[config.mk]
export PLATFORM = asap7
export DESIGN_NAME = fb_access_arbiter
export DESIGN_NICKNAME = d
export VERILOG_FILES = /design/src/rtl/fb_pkg.sv /design/src/rtl/fb_wr_fifo.sv /design/src/rtl/fb_access_arbiter.sv
export SDC_FILE = /design/constraint.sdc
export NUM_CORES = 1
export LEC_CHECK = 0
export ABC_AREA = 1
export ABC_CLOCK_PERIOD_IN_PS = 580
export BUFFER_PORTS_ARGS = -buffer_cell BUFx2_ASAP7_75t_R
export CAP_MARGIN = 0
export CORE_ASPECT_RATIO = 0.75
export CORE_MARGIN = 1.5
export CORE_UTILIZATION = 55
export CORNER = WC
export DETAILED_ROUTE_END_ITERATION = 6
export MAX_ROUTING_LAYER = M5
export PLACE_DENSITY = 0.77
export SLEW_MARGIN = 20
export SYNTH_ARGS = -nofsm -noshare
export SYNTH_HDL_FRONTEND = slang
export SYNTH_HIERARCHICAL = 1
export SYNTH_MINIMUM_KEEP_SIZE = 0
export SYNTH_SLANG_ARGS = --single-unit
[constraint.sdc]
# times in ps, capacitances in fF
create_clock -name clk -period 580 [get_ports clk]
set_clock_uncertainty 5 [all_clocks]
set_input_delay 116 -clock clk [delete_from_list [all_inputs] [get_ports clk]]
set_output_delay 116 -clock clk [all_outputs]
set_load 1 [all_outputs]
[src/rtl/fb_pkg.sv]
// Shared defaults and grant/state encoding for the frame-buffer access arbiter.
package fb_pkg;

   localparam int FB_ADDR_W     = 24;
   localparam int FB_DATA_W     = 4;
   localparam int FB_FIFO_DEPTH = 4;
   localparam int FB_WORDS_DFLT = 307200;
   localparam int FB_RD_LAT     = 1;

   typedef enum logic [1:0] {
      ST_IDLE  = 2'd0,
      ST_READ  = 2'd1,
      ST_WRITE = 2'd2,
      ST_CLEAR = 2'd3
   } fb_arb_state_t;

   // Clear counter width; a single-word buffer still needs one bit.
   function automatic int fb_cnt_w(input int words);
      return (words > 1) ? $clog2(words) : 1;
   endfunction

endpackage

[src/rtl/fb_wr_fifo.sv]
// Synchronous FIFO of {addr,data} CPU write entries; head is visible combinationally.
module fb_wr_fifo #(
   parameter int ADDR_W = 24,
   parameter int DATA_W = 4,
   parameter int DEPTH  = 4
) (
   input  logic                     clk,
   input  logic                     rst,
   input  logic                     push,
   input  logic [ADDR_W-1:0]        push_addr,
   input  logic [DATA_W-1:0]        push_data,
   input  logic                     pop,
   output logic [ADDR_W-1:0]        head_addr,
   output logic [DATA_W-1:0]        head_data,
   output logic [$clog2(DEPTH):0]   level,
   output logic                     full,
   output logic                     empty
);

   localparam int PTR_W = $clog2(DEPTH);
   localparam int LVL_W = PTR_W + 1;

   logic [ADDR_W+DATA_W-1:0] entries [DEPTH];
   logic [PTR_W-1:0]         wr_ptr;
   logic [PTR_W-1:0]         rd_ptr;
   logic                     do_push;
   logic                     do_pop;

   assign full    = (level == LVL_W'(DEPTH));
   assign empty   = (level == '0);
   assign do_push = push && !full;
   assign do_pop  = pop && !empty;
   assign {head_addr, head_data} = entries[rd_ptr];

   always_ff @(posedge clk) begin
      if (do_push) begin
         entries[wr_ptr] <= {push_addr, push_data};
      end
   end

   // Pointers are PTR_W bits wide, so they wrap modulo DEPTH on their own.
   always_ff @(posedge clk) begin
      if (rst) begin
         wr_ptr <= '0;
         rd_ptr <= '0;
         level  <= '0;
      end else begin
         if (do_push) begin
            wr_ptr <= wr_ptr + 1'b1;
         end
         if (do_pop) begin
            rd_ptr <= rd_ptr + 1'b1;
         end
         case ({do_push, do_pop})
            2'b10:   level <= level + 1'b1;
            2'b01:   level <= level - 1'b1;
            default: level <= level;
         endcase
      end
   end

endmodule

[src/rtl/fb_access_arbiter.sv]
// Single-port frame-buffer arbiter: scan-out reads first, then clear fill, then buffered CPU writes.
//  state  | meaning
//  IDLE   | no RAM access, mem_addr/mem_wdata held
//  READ   | scan-out read issued at vga_addr
//  WRITE  | FIFO head written to RAM
//  CLEAR  | clear colour written at clr_cnt
module fb_access_arbiter
   import fb_pkg::*;
#(
   parameter int ADDR_W     = FB_ADDR_W,
   parameter int DATA_W     = FB_DATA_W,
   parameter int FIFO_DEPTH = FB_FIFO_DEPTH,
   parameter int FB_WORDS   = FB_WORDS_DFLT,
   parameter int RD_LAT     = FB_RD_LAT
) (
   input  logic                          clk,
   input  logic                          rst,
   input  logic                          vga_req,
   input  logic [ADDR_W-1:0]             vga_addr,
   output logic                          vga_rvalid,
   output logic [DATA_W-1:0]             vga_rdata,
   input  logic                          cpu_wr_valid,
   output logic                          cpu_wr_ready,
   input  logic [ADDR_W-1:0]             cpu_wr_addr,
   input  logic [DATA_W-1:0]             cpu_wr_data,
   input  logic                          clear_req,
   input  logic [DATA_W-1:0]             clear_color,
   output logic                          clear_busy,
   output logic [$clog2(FIFO_DEPTH):0]   fifo_level,
   output logic [ADDR_W-1:0]             mem_addr,
   output logic                          mem_we,
   output logic [DATA_W-1:0]             mem_wdata,
   input  logic [DATA_W-1:0]             mem_rdata
);

   localparam int CNT_W = fb_cnt_w(FB_WORDS);

   fb_arb_state_t     state_q;
   fb_arb_state_t     state_d;
   logic [ADDR_W-1:0] mem_addr_d;
   logic              mem_we_d;
   logic [DATA_W-1:0] mem_wdata_d;

   logic [CNT_W-1:0]  clr_cnt;
   logic [DATA_W-1:0] clr_color;
   logic              clr_active;
   logic              clr_last;

   logic              fifo_push;
   logic              fifo_pop;
   logic              fifo_full;
   logic              fifo_empty;
   logic [ADDR_W-1:0] head_addr;
   logic [DATA_W-1:0] head_data;

   logic [RD_LAT-1:0] rv_sr;

   assign cpu_wr_ready = !fifo_full;
   assign fifo_push    = cpu_wr_valid && cpu_wr_ready;
   assign fifo_pop     = (state_d == ST_WRITE);
   assign clr_last     = (clr_cnt == CNT_W'(FB_WORDS - 1));
   assign vga_rdata    = mem_rdata;
   assign vga_rvalid   = rv_sr[RD_LAT-1];

   fb_wr_fifo #(
      .ADDR_W (ADDR_W),
      .DATA_W (DATA_W),
      .DEPTH  (FIFO_DEPTH)
   ) u_wr_fifo (
      .clk       (clk),
      .rst       (rst),
      .push      (fifo_push),
      .push_addr (cpu_wr_addr),
      .push_data (cpu_wr_data),
      .pop       (fifo_pop),
      .head_addr (head_addr),
      .head_data (head_data),
      .level     (fifo_level),
      .full      (fifo_full),
      .empty     (fifo_empty)
   );

   // CPU drain waits for clear_busy, which outlives clr_active by one cycle,
   // so no queued pixel can land before the last fill word.
   always_comb begin
      state_d     = ST_IDLE;
      mem_addr_d  = mem_addr;
      mem_we_d    = 1'b0;
      mem_wdata_d = mem_wdata;
      if (vga_req) begin
         state_d = ST_READ;
      end else if (clr_active) begin
         state_d = ST_CLEAR;
      end else if (!clear_busy && !fifo_empty) begin
         state_d = ST_WRITE;
      end
      case (state_d)
         ST_READ: begin
            mem_addr_d = vga_addr;
         end
         ST_CLEAR: begin
            mem_addr_d  = ADDR_W'(clr_cnt);
            mem_we_d    = 1'b1;
            mem_wdata_d = clr_color;
         end
         ST_WRITE: begin
            mem_addr_d  = head_addr;
            mem_we_d    = 1'b1;
            mem_wdata_d = head_data;
         end
         default: begin
         end
      endcase
   end

   always_ff @(posedge clk) begin
      if (rst) begin
         state_q   <= ST_IDLE;
         mem_addr  <= '0;
         mem_we    <= 1'b0;
         mem_wdata <= '0;
         rv_sr     <= '0;
      end else begin
         state_q   <= state_d;
         mem_addr  <= mem_addr_d;
         mem_we    <= mem_we_d;
         mem_wdata <= mem_wdata_d;
         // state_q==READ is the first stage: the address is on the bus this cycle.
         rv_sr     <= RD_LAT'({rv_sr, state_q == ST_READ});
      end
   end

   always_ff @(posedge clk) begin
      if (rst) begin
         clr_cnt    <= '0;
         clr_color  <= '0;
         clr_active <= 1'b0;
         clear_busy <= 1'b0;
      end else if (!clear_busy) begin
         if (clear_req) begin
            clr_cnt    <= '0;
            clr_color  <= clear_color;
            clr_active <= 1'b1;
            clear_busy <= 1'b1;
         end
      end else if (!clr_active) begin
         clear_busy <= 1'b0;
      end else if (state_d == ST_CLEAR) begin
         if (clr_last) begin
            clr_active <= 1'b0;
         end else begin
            clr_cnt <= clr_cnt + 1'b1;
         end
      end
   end

endmodule

==> impl_metrics.toml, run 1 <==
[worst_hold_path]
min_path_cells = 2
hp-start = "clear_color[0]"
hp-class = "input pin to flip-flop"
hold_end = "clr_color[0]"

[detailed_routing]
drt-initial-drc-count = 250
vias_per_cell = 7.331
via_count = 8607
wl_per_cell_um = 2.108
drc_errors = 0
ant_nets = 0
dr.pass1.iters = 5
wirelength_um = 2475

[cts]
cts_sinks = 177
hold_buffers = 0
cts_buffers = 17
cts_setup_buffers = 0
cts_resized = 0
htree_levels = 4
clockBufferDepth = 2
path_clk_slew_ps = 26
clk-insertion-delay-late_ps = 127
cts_tree = "built"
cts_root_buf = "BUFx4"

[critical_path]
rr_worst_depth = 9
rrSetupSlack_ps = 29
worstPathRequired_ps = 677
slowest_stage = "DFFHQNx1"
critPathArrivalTime_ps = 647
critPathLaunchType = "flip-flop"
reg2reg_from = "u_wr_fifo/level[0]"
critPathBufInv = 2
worstPathMaxFanout = 57
path_cells = "NAND2x2 > NOR2x1 > INVx1 > AND2x2 > OAI21x1 > OR3x1 > BUFx6f > NAND2x1 > OA21x2"
path_class = "flip-flop to flip-flop"
crit_path_end_kind = "flip-flop"
slowest_delay_ps = 117
crit_family = "simple AND/OR/NAND/NOR gates"
r2r-end = "u_wr_fifo/entries[3][9]"

[logic_synthesis]
avgSynthCellArea_um2 = 0.1275
synth.distinct_cells = 27
seq_area_frac_synth_pct = 40.49
yosysTopAreaCell = "DFFHQNx1"
synth_seq_cells = 177
ys_warn_count = 33
synthTopCellsByArea = "DFFHQNx1, OA21x2, NAND2x1"
synthesis.area_um2 = 127.5
synth_top_area_share_pct = 40.49
synthCells = 1000
synth.net_count = 1065

[power_and_ir_drop]
power_density_nw_per_um2 = 7191
ir_worst_vdd_v = 0.002381
p_leak_nw = 1623

[grt]
grtUsageTotal_pct = 11.85
grt_max_degree = 58
grt_pass1_wl_um = 3991
grt_remaining_overflow = 0
first_global_vias = 7957

[die]
fp.dieW_um = 20.58
die_h_um = 16.18
design.core.area_um2 = 227.4
die-area_um2 = 333.1
start_util_pct = 56.04
ios = 104
fp-row-count = 48

[final_layout]
multi_input_area_um2 = 66.25
stdcell_area_um2 = 139.5
area_growth_pct = 9.402
fill_cells = 1203
layout_common_cells = "NAND2x1, DFFHQNx1, OA21x2"
final_common_cell = "NAND2x1"
drive_above_1_share_pct = 33.58
antenna_cells = 0
regArea_um2 = 51.63
post-route-util_pct = 61.31
layout.nets = 1131

[sta]
slew_headroom_pct = 25.16
tns_ps = 0
setup_slack_ps = 29.41
rsz0062_at_grt = "no"
fmax_ghz = 1.816
worstMarginPinSlew_ps = 239.5
min_period_ps = 550.6
hold_ws_ps = 19.91
final_max_slew_viol_count = 0
setup_viol = 0
final_hold_viol_count = 0
finalCritPeriodShare_pct = 94.93

[placed_design]
portBuffers = 95
gp_congestion = 0.6165
dpl.hpwl_um = 1705
post_dp_cell_area_um2 = 133.0
dpl_worst_slack_ps = 57.20

[job]
drv_cap = 0

[outcome]
status = "complete, no violations"
-- sequential cells by signal, summed over array words and instances, names as in the netlist, 2 cells and up, named ones only --
register	cells
u_wr_fifo/entries	112
mem_addr	24
clr_cnt	19
clr_color	4
mem_wdata	4
u_wr_fifo/level	3
u_wr_fifo/rd_ptr	2
u_wr_fifo/wr_ptr	2
-- worst max path at each step --
| stage | start | to | slack (ps) | cells after the start |
|---|---|---|---|---|
| global placement | u_wr_fifo/level[0] | u_wr_fifo/entries[3][19] | 66 | 9 |
| detailed placement | u_wr_fifo/level[0] | u_wr_fifo/entries[3][9] | 57 | 9 |
| floorplan | u_wr_fifo/level[0] | u_wr_fifo/level[2] | 84 | 11 |
| CTS | u_wr_fifo/level[0] | u_wr_fifo/entries[3][17] | 49 | 9 |
| global route | u_wr_fifo/level[0] | u_wr_fifo/entries[3][9] | 19 | 9 |
| finish | u_wr_fifo/level[0] | u_wr_fifo/entries[3][9] | 29 | 9 |
-- power by group --
group / total (mW) / switching (mW) / internal [mW]
sequential: 0.466 / 0.0475 / 0.418
clock: 0.275 / 0.108 / 0.167
combinational: 0.261 / 0.108 / 0.152
-- metrics by stage --
| stage | power, mW | cells |
|---|---|---|
| 5_1_grt | 1.033 | 1174 |
| 6_report | 1.003 | 1174 |
| 4_1_cts | 1.006 | 1174 |
| 3_3_place_gp | 0.7341 | 1143 |
| 3_5_place_dp | 0.7365 | 1143 |
| 2_1_floorplan | 0.7005 | 1000 |
-- layout make-up --
| type | instances | area share (%) |
|---|---|---|
| clock buffers | 26 | 4.088 |
| clock inverters | 5 | 0.5436 |
| inverters | 84 | 2.666 |
| multi-input cells | 673 | 47.51 |
| flip-flops and latches | 177 | 37.02 |
| well taps | 96 | 2.007 |
| repair buffers | 113 | 6.168 |
-- per-layer routing --
metal / routed length (um) / global-route usage [%] / vias to the layer above / share of wire [%]
M7: 0 / - / - / 0
M6: 0 / - / 0 / 0
M5: 62 / 2.057 / 0 / 2.5
M4: 229 / 3.135 / 55 / 9.3
M3: 1077 / 16.44 / 443 / 44
M2: 1106 / 22.92 / 4653 / 45
M1: - / - / 3456 / -
-- cells in the mapped netlist --
cell,instances
AND2x2,30
AND3x1,11
AND4x1,1
AO21x1,124
AO221x1,21
AOI21x1,30
AOI221x1,4
BUFx12f,1
BUFx2,46
BUFx3,8
BUFx6f,11
DFFHQNx1,177
INVx1,83
INVx2,1
NAND2x1,185
NAND2x2,3
NAND3x1,8
NOR2x1,41
NOR2x2,2
NOR3x2,1
OA21x2,171
OA22x2,4
OAI21x1,26
OR3x1,7
OR4x1,1
XNOR2x2,1
XOR2x2,2
-- cells by family after synthesis --
family | Yosys count | synth area share, %
flip-flops | 177 | 40.49
XOR/XNOR | 3 | 0.3774
AND/OR/NAND/NOR | 290 | 20.77
buffers and inverters | 150 | 7.537
AO/OA/AOI/OAI | 380 | 30.82
No activity file was read; power rests on OpenSTA's default activity.
==> inputs of run 2 (changes only) <==
--- a/config.mk
+++ b/config.mk
@@ -6,7 +6,7 @@
 export NUM_CORES = 1
 export LEC_CHECK = 0
 export ABC_AREA = 1
-export ABC_CLOCK_PERIOD_IN_PS = 580
+export ABC_CLOCK_PERIOD_IN_PS = 574
 export BUFFER_PORTS_ARGS = -buffer_cell BUFx2_ASAP7_75t_R
 export CAP_MARGIN = 0
 export CORE_ASPECT_RATIO = 0.75
==> constraint.sdc (replaced) <==
# times in ps, capacitances in fF
create_clock -name clk -period 574 [get_ports clk]
set_clock_uncertainty 5 [all_clocks]
set_input_delay 114.8 -clock clk [delete_from_list [all_inputs] [get_ports clk]]
set_output_delay 114.8 -clock clk [all_outputs]
set_load 1 [all_outputs]
==> impl_metrics.toml, run 2 (synthesized netlist as in run 1, its figures left out) <==
[outcome]
status = "complete, no violations"

[cts]
clockBufferDepth = 2
cts_sinks = 177
cts_resized = 0
clk-insertion-delay-late_ps = 127
cts_root_buf = "BUFx4"
htree_levels = 4
path_clk_slew_ps = 26
cts_buffers = 17
hold_buffers = 0
cts_tree = "built"
cts_setup_buffers = 0

[sta]
slew_headroom_pct = 25.93
final_hold_viol_count = 0
fmax_ghz = 1.838
tns_ps = 0
min_period_ps = 544.1
final_max_slew_viol_count = 0
finalCritPeriodShare_pct = 94.79
setup_viol = 0
worstMarginPinSlew_ps = 237.0
hold_ws_ps = 18.48
rsz0062_at_grt = "no"

[placed_design]
dpl.hpwl_um = 1686
gp_congestion = 0.6107
placedCellCount = 1143
portBuffers = 95

[final_layout]
fill_cells = 1211
final_common_cell = "NAND2x1"
final_cells = 1175
layout_common_cells = "NAND2x1, DFFHQNx1, OA21x2"
top_regs = "u_wr_fifo/entries (112), mem_addr (24), clr_cnt (19)"
drive_above_1_share_pct = 33.64
top_register = "u_wr_fifo/entries"
area_growth_pct = 9.825
largest_reg_flops = 112
layout.nets = 1131
antenna_cells = 0

[critical_path]
rr_worst_depth = 9
crit_path_end = "u_wr_fifo/entries[2][9]"
crit_path_end_kind = "flip-flop"
slowest_stage = "DFFHQNx1"
path_cells = "NAND2x2 > NOR2x1 > INVx1 > AND2x2 > OAI21x1 > OR3x1 > BUFx5 > NAND2x1 > OA21x2"
critPathLaunchType = "flip-flop"
r2r-end = "u_wr_fifo/entries[2][9]"
reg2reg_from = "u_wr_fifo/level[1]"
worstPathRequired_ps = 671
worstPathMaxFanout = 56
slowest_delay_ps = 114
worstSetupStartpoint = "u_wr_fifo/level[1]"
critPathArrivalTime_ps = 641
path_class = "flip-flop to flip-flop"
rrSetupSlack_ps = 30

[grt]
grt_pass1_wl_um = 3944
first_global_vias = 7914
grt_max_degree = 58
grt_remaining_overflow = 0
grtUsageTotal_pct = 11.77

[die]
die-area_um2 = 333.1
die_h_um = 16.18
fp-row-count = 48
design.core.area_um2 = 227.4
start_util_pct = 56.04
ios = 104
fp.dieW_um = 20.58

[job]
drv_cap = 0

[detailed_routing]
vias_per_cell = 7.362
drt-initial-drc-count = 201
wirelength_um = 2481
wl_per_cell_um = 2.111
ant_nets = 0
dr.pass1.iters = 4
drc_errors = 0
via_count = 8650

[power_and_ir_drop]
power_density_nw_per_um2 = 7219
power_mw = 1.011
p_leak_nw = 1620
ir_worst_vdd_v = 0.002692

[worst_hold_path]
hp-class = "input pin to flip-flop"
-- run 2: report_power, final --
group	switching, mW	internal [mW]
Combinational	0.109	0.154
Clock	0.116	0.160
Sequential	0.0483	0.422
-- run 2: area by class of cell --
cell class              instances  area [um^2]  area share (%)
multi-input cells             673        66.25           47.32
inverters                      84        3.718           2.656
well taps                      96        2.799           2.000
clock buffers                  24        5.278           3.770
flip-flops and latches        177        51.63           36.88
repair buffers                113        8.631           6.165
clock inverters                 8        1.691           1.208
-- run 2: routing by layer --
layer	vias up	track usage [%]	wire length, um
M1	3457	-	-
M2	4641	23.27	1098
M3	487	16.00	1080
M4	65	2.825	234
M5	0	2.204	67
M6	0	-	0
M7	-	-	0
-- run 2: how the worst min path moves through the flow --
stage | start | to | cells past startpoint
after detailed placement | state_q[0] | vga_rvalid | 2
final | clear_color[1] | clr_color[1] | 2
after CTS | clear_color[1] | clr_color[1] | 2
after floorplan | state_q[0] | vga_rvalid | 2
after global placement | state_q[0] | vga_rvalid | 2
after global routing | clear_color[1] | clr_color[1] | 2
-- run 2: through the flow --
step / util (%) / worst slack (ps) / area, um^2
after floorplan: - / 77.95 / 127.5
after global placement: 58.49 / 64.37 / 133.0
after detailed placement: 58.49 / 49.56 / 133.0
after CTS: 61.55 / 46.29 / 140.0
after global routing: 61.55 / 11.55 / 140.0
final: 61.55 / 29.91 / 140.0
-- run 2: critical path, delay by kind of cell, from the launching register on --
family,cells,cell delay [ps]
and+or+nand+nor,5,198
DFF,1,114
AOI/OAI and AO/OA,2,76
buffers and inverters,2,98
==> inputs of run 3 (changes only) <==
--- a/config.mk
+++ b/config.mk
@@ -15,7 +15,7 @@
 export CORNER = WC
 export DETAILED_ROUTE_END_ITERATION = 6
 export MAX_ROUTING_LAYER = M5
-export PLACE_DENSITY = 0.77
+export PLACE_DENSITY_LB_ADDON = 0.05
 export SLEW_MARGIN = 20
 export SYNTH_ARGS = -nofsm -noshare
 export SYNTH_HDL_FRONTEND = slang
==> impl_metrics.toml, run 3 (synthesized netlist as in run 1, its figures left out) <==
[outcome]
status = "complete, no violations"

[cts]
clk-insertion-delay-late_ps = 127
cts_setup_buffers = 0
htree_levels = 4
cts_resized = 0
cts_buffers = 17
clockBufferDepth = 2
hold_buffers = 0
path_clk_slew_ps = 25
cts_tree = "built"
cts_root_buf = "BUFx4"
cts_sinks = 177

[final_layout]
regArea_um2 = 51.63
largest_reg_flops = 112
top_regs = "u_wr_fifo/entries (112), mem_addr (24), clr_cnt (19)"
final_common_cell = "NAND2x1"
layout_common_cells = "NAND2x1, DFFHQNx1, OA21x2"
fill_cells = 1224
area_growth_pct = 9.242
top_register = "u_wr_fifo/entries"
antenna_cells = 0
layout.nets = 1137
drive_above_1_share_pct = 33.89
multi_input_area_um2 = 66.25

[critical_path]
critPathArrivalTime_ps = 602
worstPathRequired_ps = 671
worstPathMaxFanout = 56
critPathLaunchType = "flip-flop"
crit_path_end_kind = "flip-flop"
path_class = "flip-flop to flip-flop"

[placed_design]
dpl.hpwl_um = 1765
portBuffers = 95
gp_congestion = 0.6356

[detailed_routing]
drc_errors = 0
via_count = 8548
drt-initial-drc-count = 197
wl_per_cell_um = 2.183
vias_per_cell = 7.250
dr.pass1.iters = 4
ant_nets = 0
wirelength_um = 2574

[power_and_ir_drop]
switching_share_pct = 26.50
ir_worst_vdd_v = 0.002231
power_density_nw_per_um2 = 7097
p_int_uw = 724.8
power.switching_uw = 261.9
seq_power_share_pct = 47.6
clockPowerShare_pct = 25.5
p_leak_nw = 1616
p_comb_share_pct = 26.9

[sta]
fmax_ghz = 1.982
min_period_ps = 504.6
final_hold_viol_count = 0
setup_viol = 0
final_max_slew_viol_count = 0
hold_ws_ps = 19.21
finalCritPeriodShare_pct = 87.92
slew_headroom_pct = 24.51
worstMarginPinSlew_ps = 241.6
rsz0062_at_grt = "no"
tns_ps = 0

[grt]
grt_max_degree = 57
grt_remaining_overflow = 0
grt_pass1_wl_um = 4061
grtUsageTotal_pct = 12.28
first_global_vias = 7847

[die]
start_util_pct = 56.04
ios = 104
die_h_um = 16.18
fp-row-count = 48
fp.dieW_um = 20.58
die-area_um2 = 333.1
design.core.area_um2 = 227.4

[job]
drv_cap = 0

[worst_hold_path]
hp-class = "input pin to flip-flop"
==> run 3: cell count changes in the layout (fill, tap and decap cells not counted), moves of 2 or more <==
cell	previous run	this run
BUFx24	3	1
BUFx4f	1	5
BUFx3	1	3
BUFx10	18	20
BUFx2	107	110
CKINVDCx5p33	3	1
==> run 3: per-stage QoR <==
step	power (mW)	instance area [um^2]	cells	util [%]	setup WS, ps
6_report	0.9883	139.3	1179	61.22	69.37
5_1_grt	1.020	139.3	1179	61.22	50.55
4_1_cts	0.9935	139.3	1179	61.22	78.06
3_5_place_dp	0.7460	133.5	1149	58.71	80.88
3_3_place_gp	0.7447	133.5	1149	58.71	84.99
2_1_floorplan	0.7079	127.5	1000	-	77.95
==> run 3: path summary, 6_finish.rpt <==
path                           start                  endpoint  slack [ps]  cells past startpoint
setup reg to reg  u_wr_fifo/level[0]  u_wr_fifo/entries[2][14]          69                      9
setup / recovery  u_wr_fifo/level[0]  u_wr_fifo/entries[2][14]          69                      9
hold reg to reg           state_q[0]                vga_rvalid          80                      2
hold / removal        clear_color[1]              clr_color[1]          19                      2
==> run 3: cell type report <==
cell class	instances	area share, %
clock inverters	3	0.3769
clock buffers	27	3.738
well taps	96	2.010
repair buffers	119	6.554
inverters	84	2.670
multi-input cells	673	47.58
flip-flops and latches	177	37.07
==> run 3: power by group through the flow <==
stage / clock network [mW] / registers (mW) / logic, mW
floorplan: 0 / 0.476 / 0.232
global placement: 0 / 0.479 / 0.265
detailed placement: 0 / 0.480 / 0.266
CTS: 0.256 / 0.470 / 0.268
global route: 0.264 / 0.475 / 0.280
finish: 0.252 / 0.470 / 0.266
==> run 3: worst max-delay path, stage by stage (launching register included) <==
cell and delay [ps]:
DFFHQNx1 93, NAND2x2 40, NOR2x1 22, INVx1 22, AND2x2 37, OAI21x1 38, OR3x1 59, BUFx6f 54
NAND2x1 39, OA21x2 38
==> run 3: layer usage <==
metal | vias to the layer above | wire length [um] | part of all wire [%] | GRT usage, %
M1 | 3467 | - | - | -
M2 | 4544 | 1152 | 45 | 24.14
M3 | 465 | 1104 | 43 | 16.60
M4 | 72 | 253 | 9.8 | 3.215
M5 | 0 | 64 | 2.5 | 2.325
M6 | 0 | 0 | 0 | -
M7 | - | 0 | 0 | -
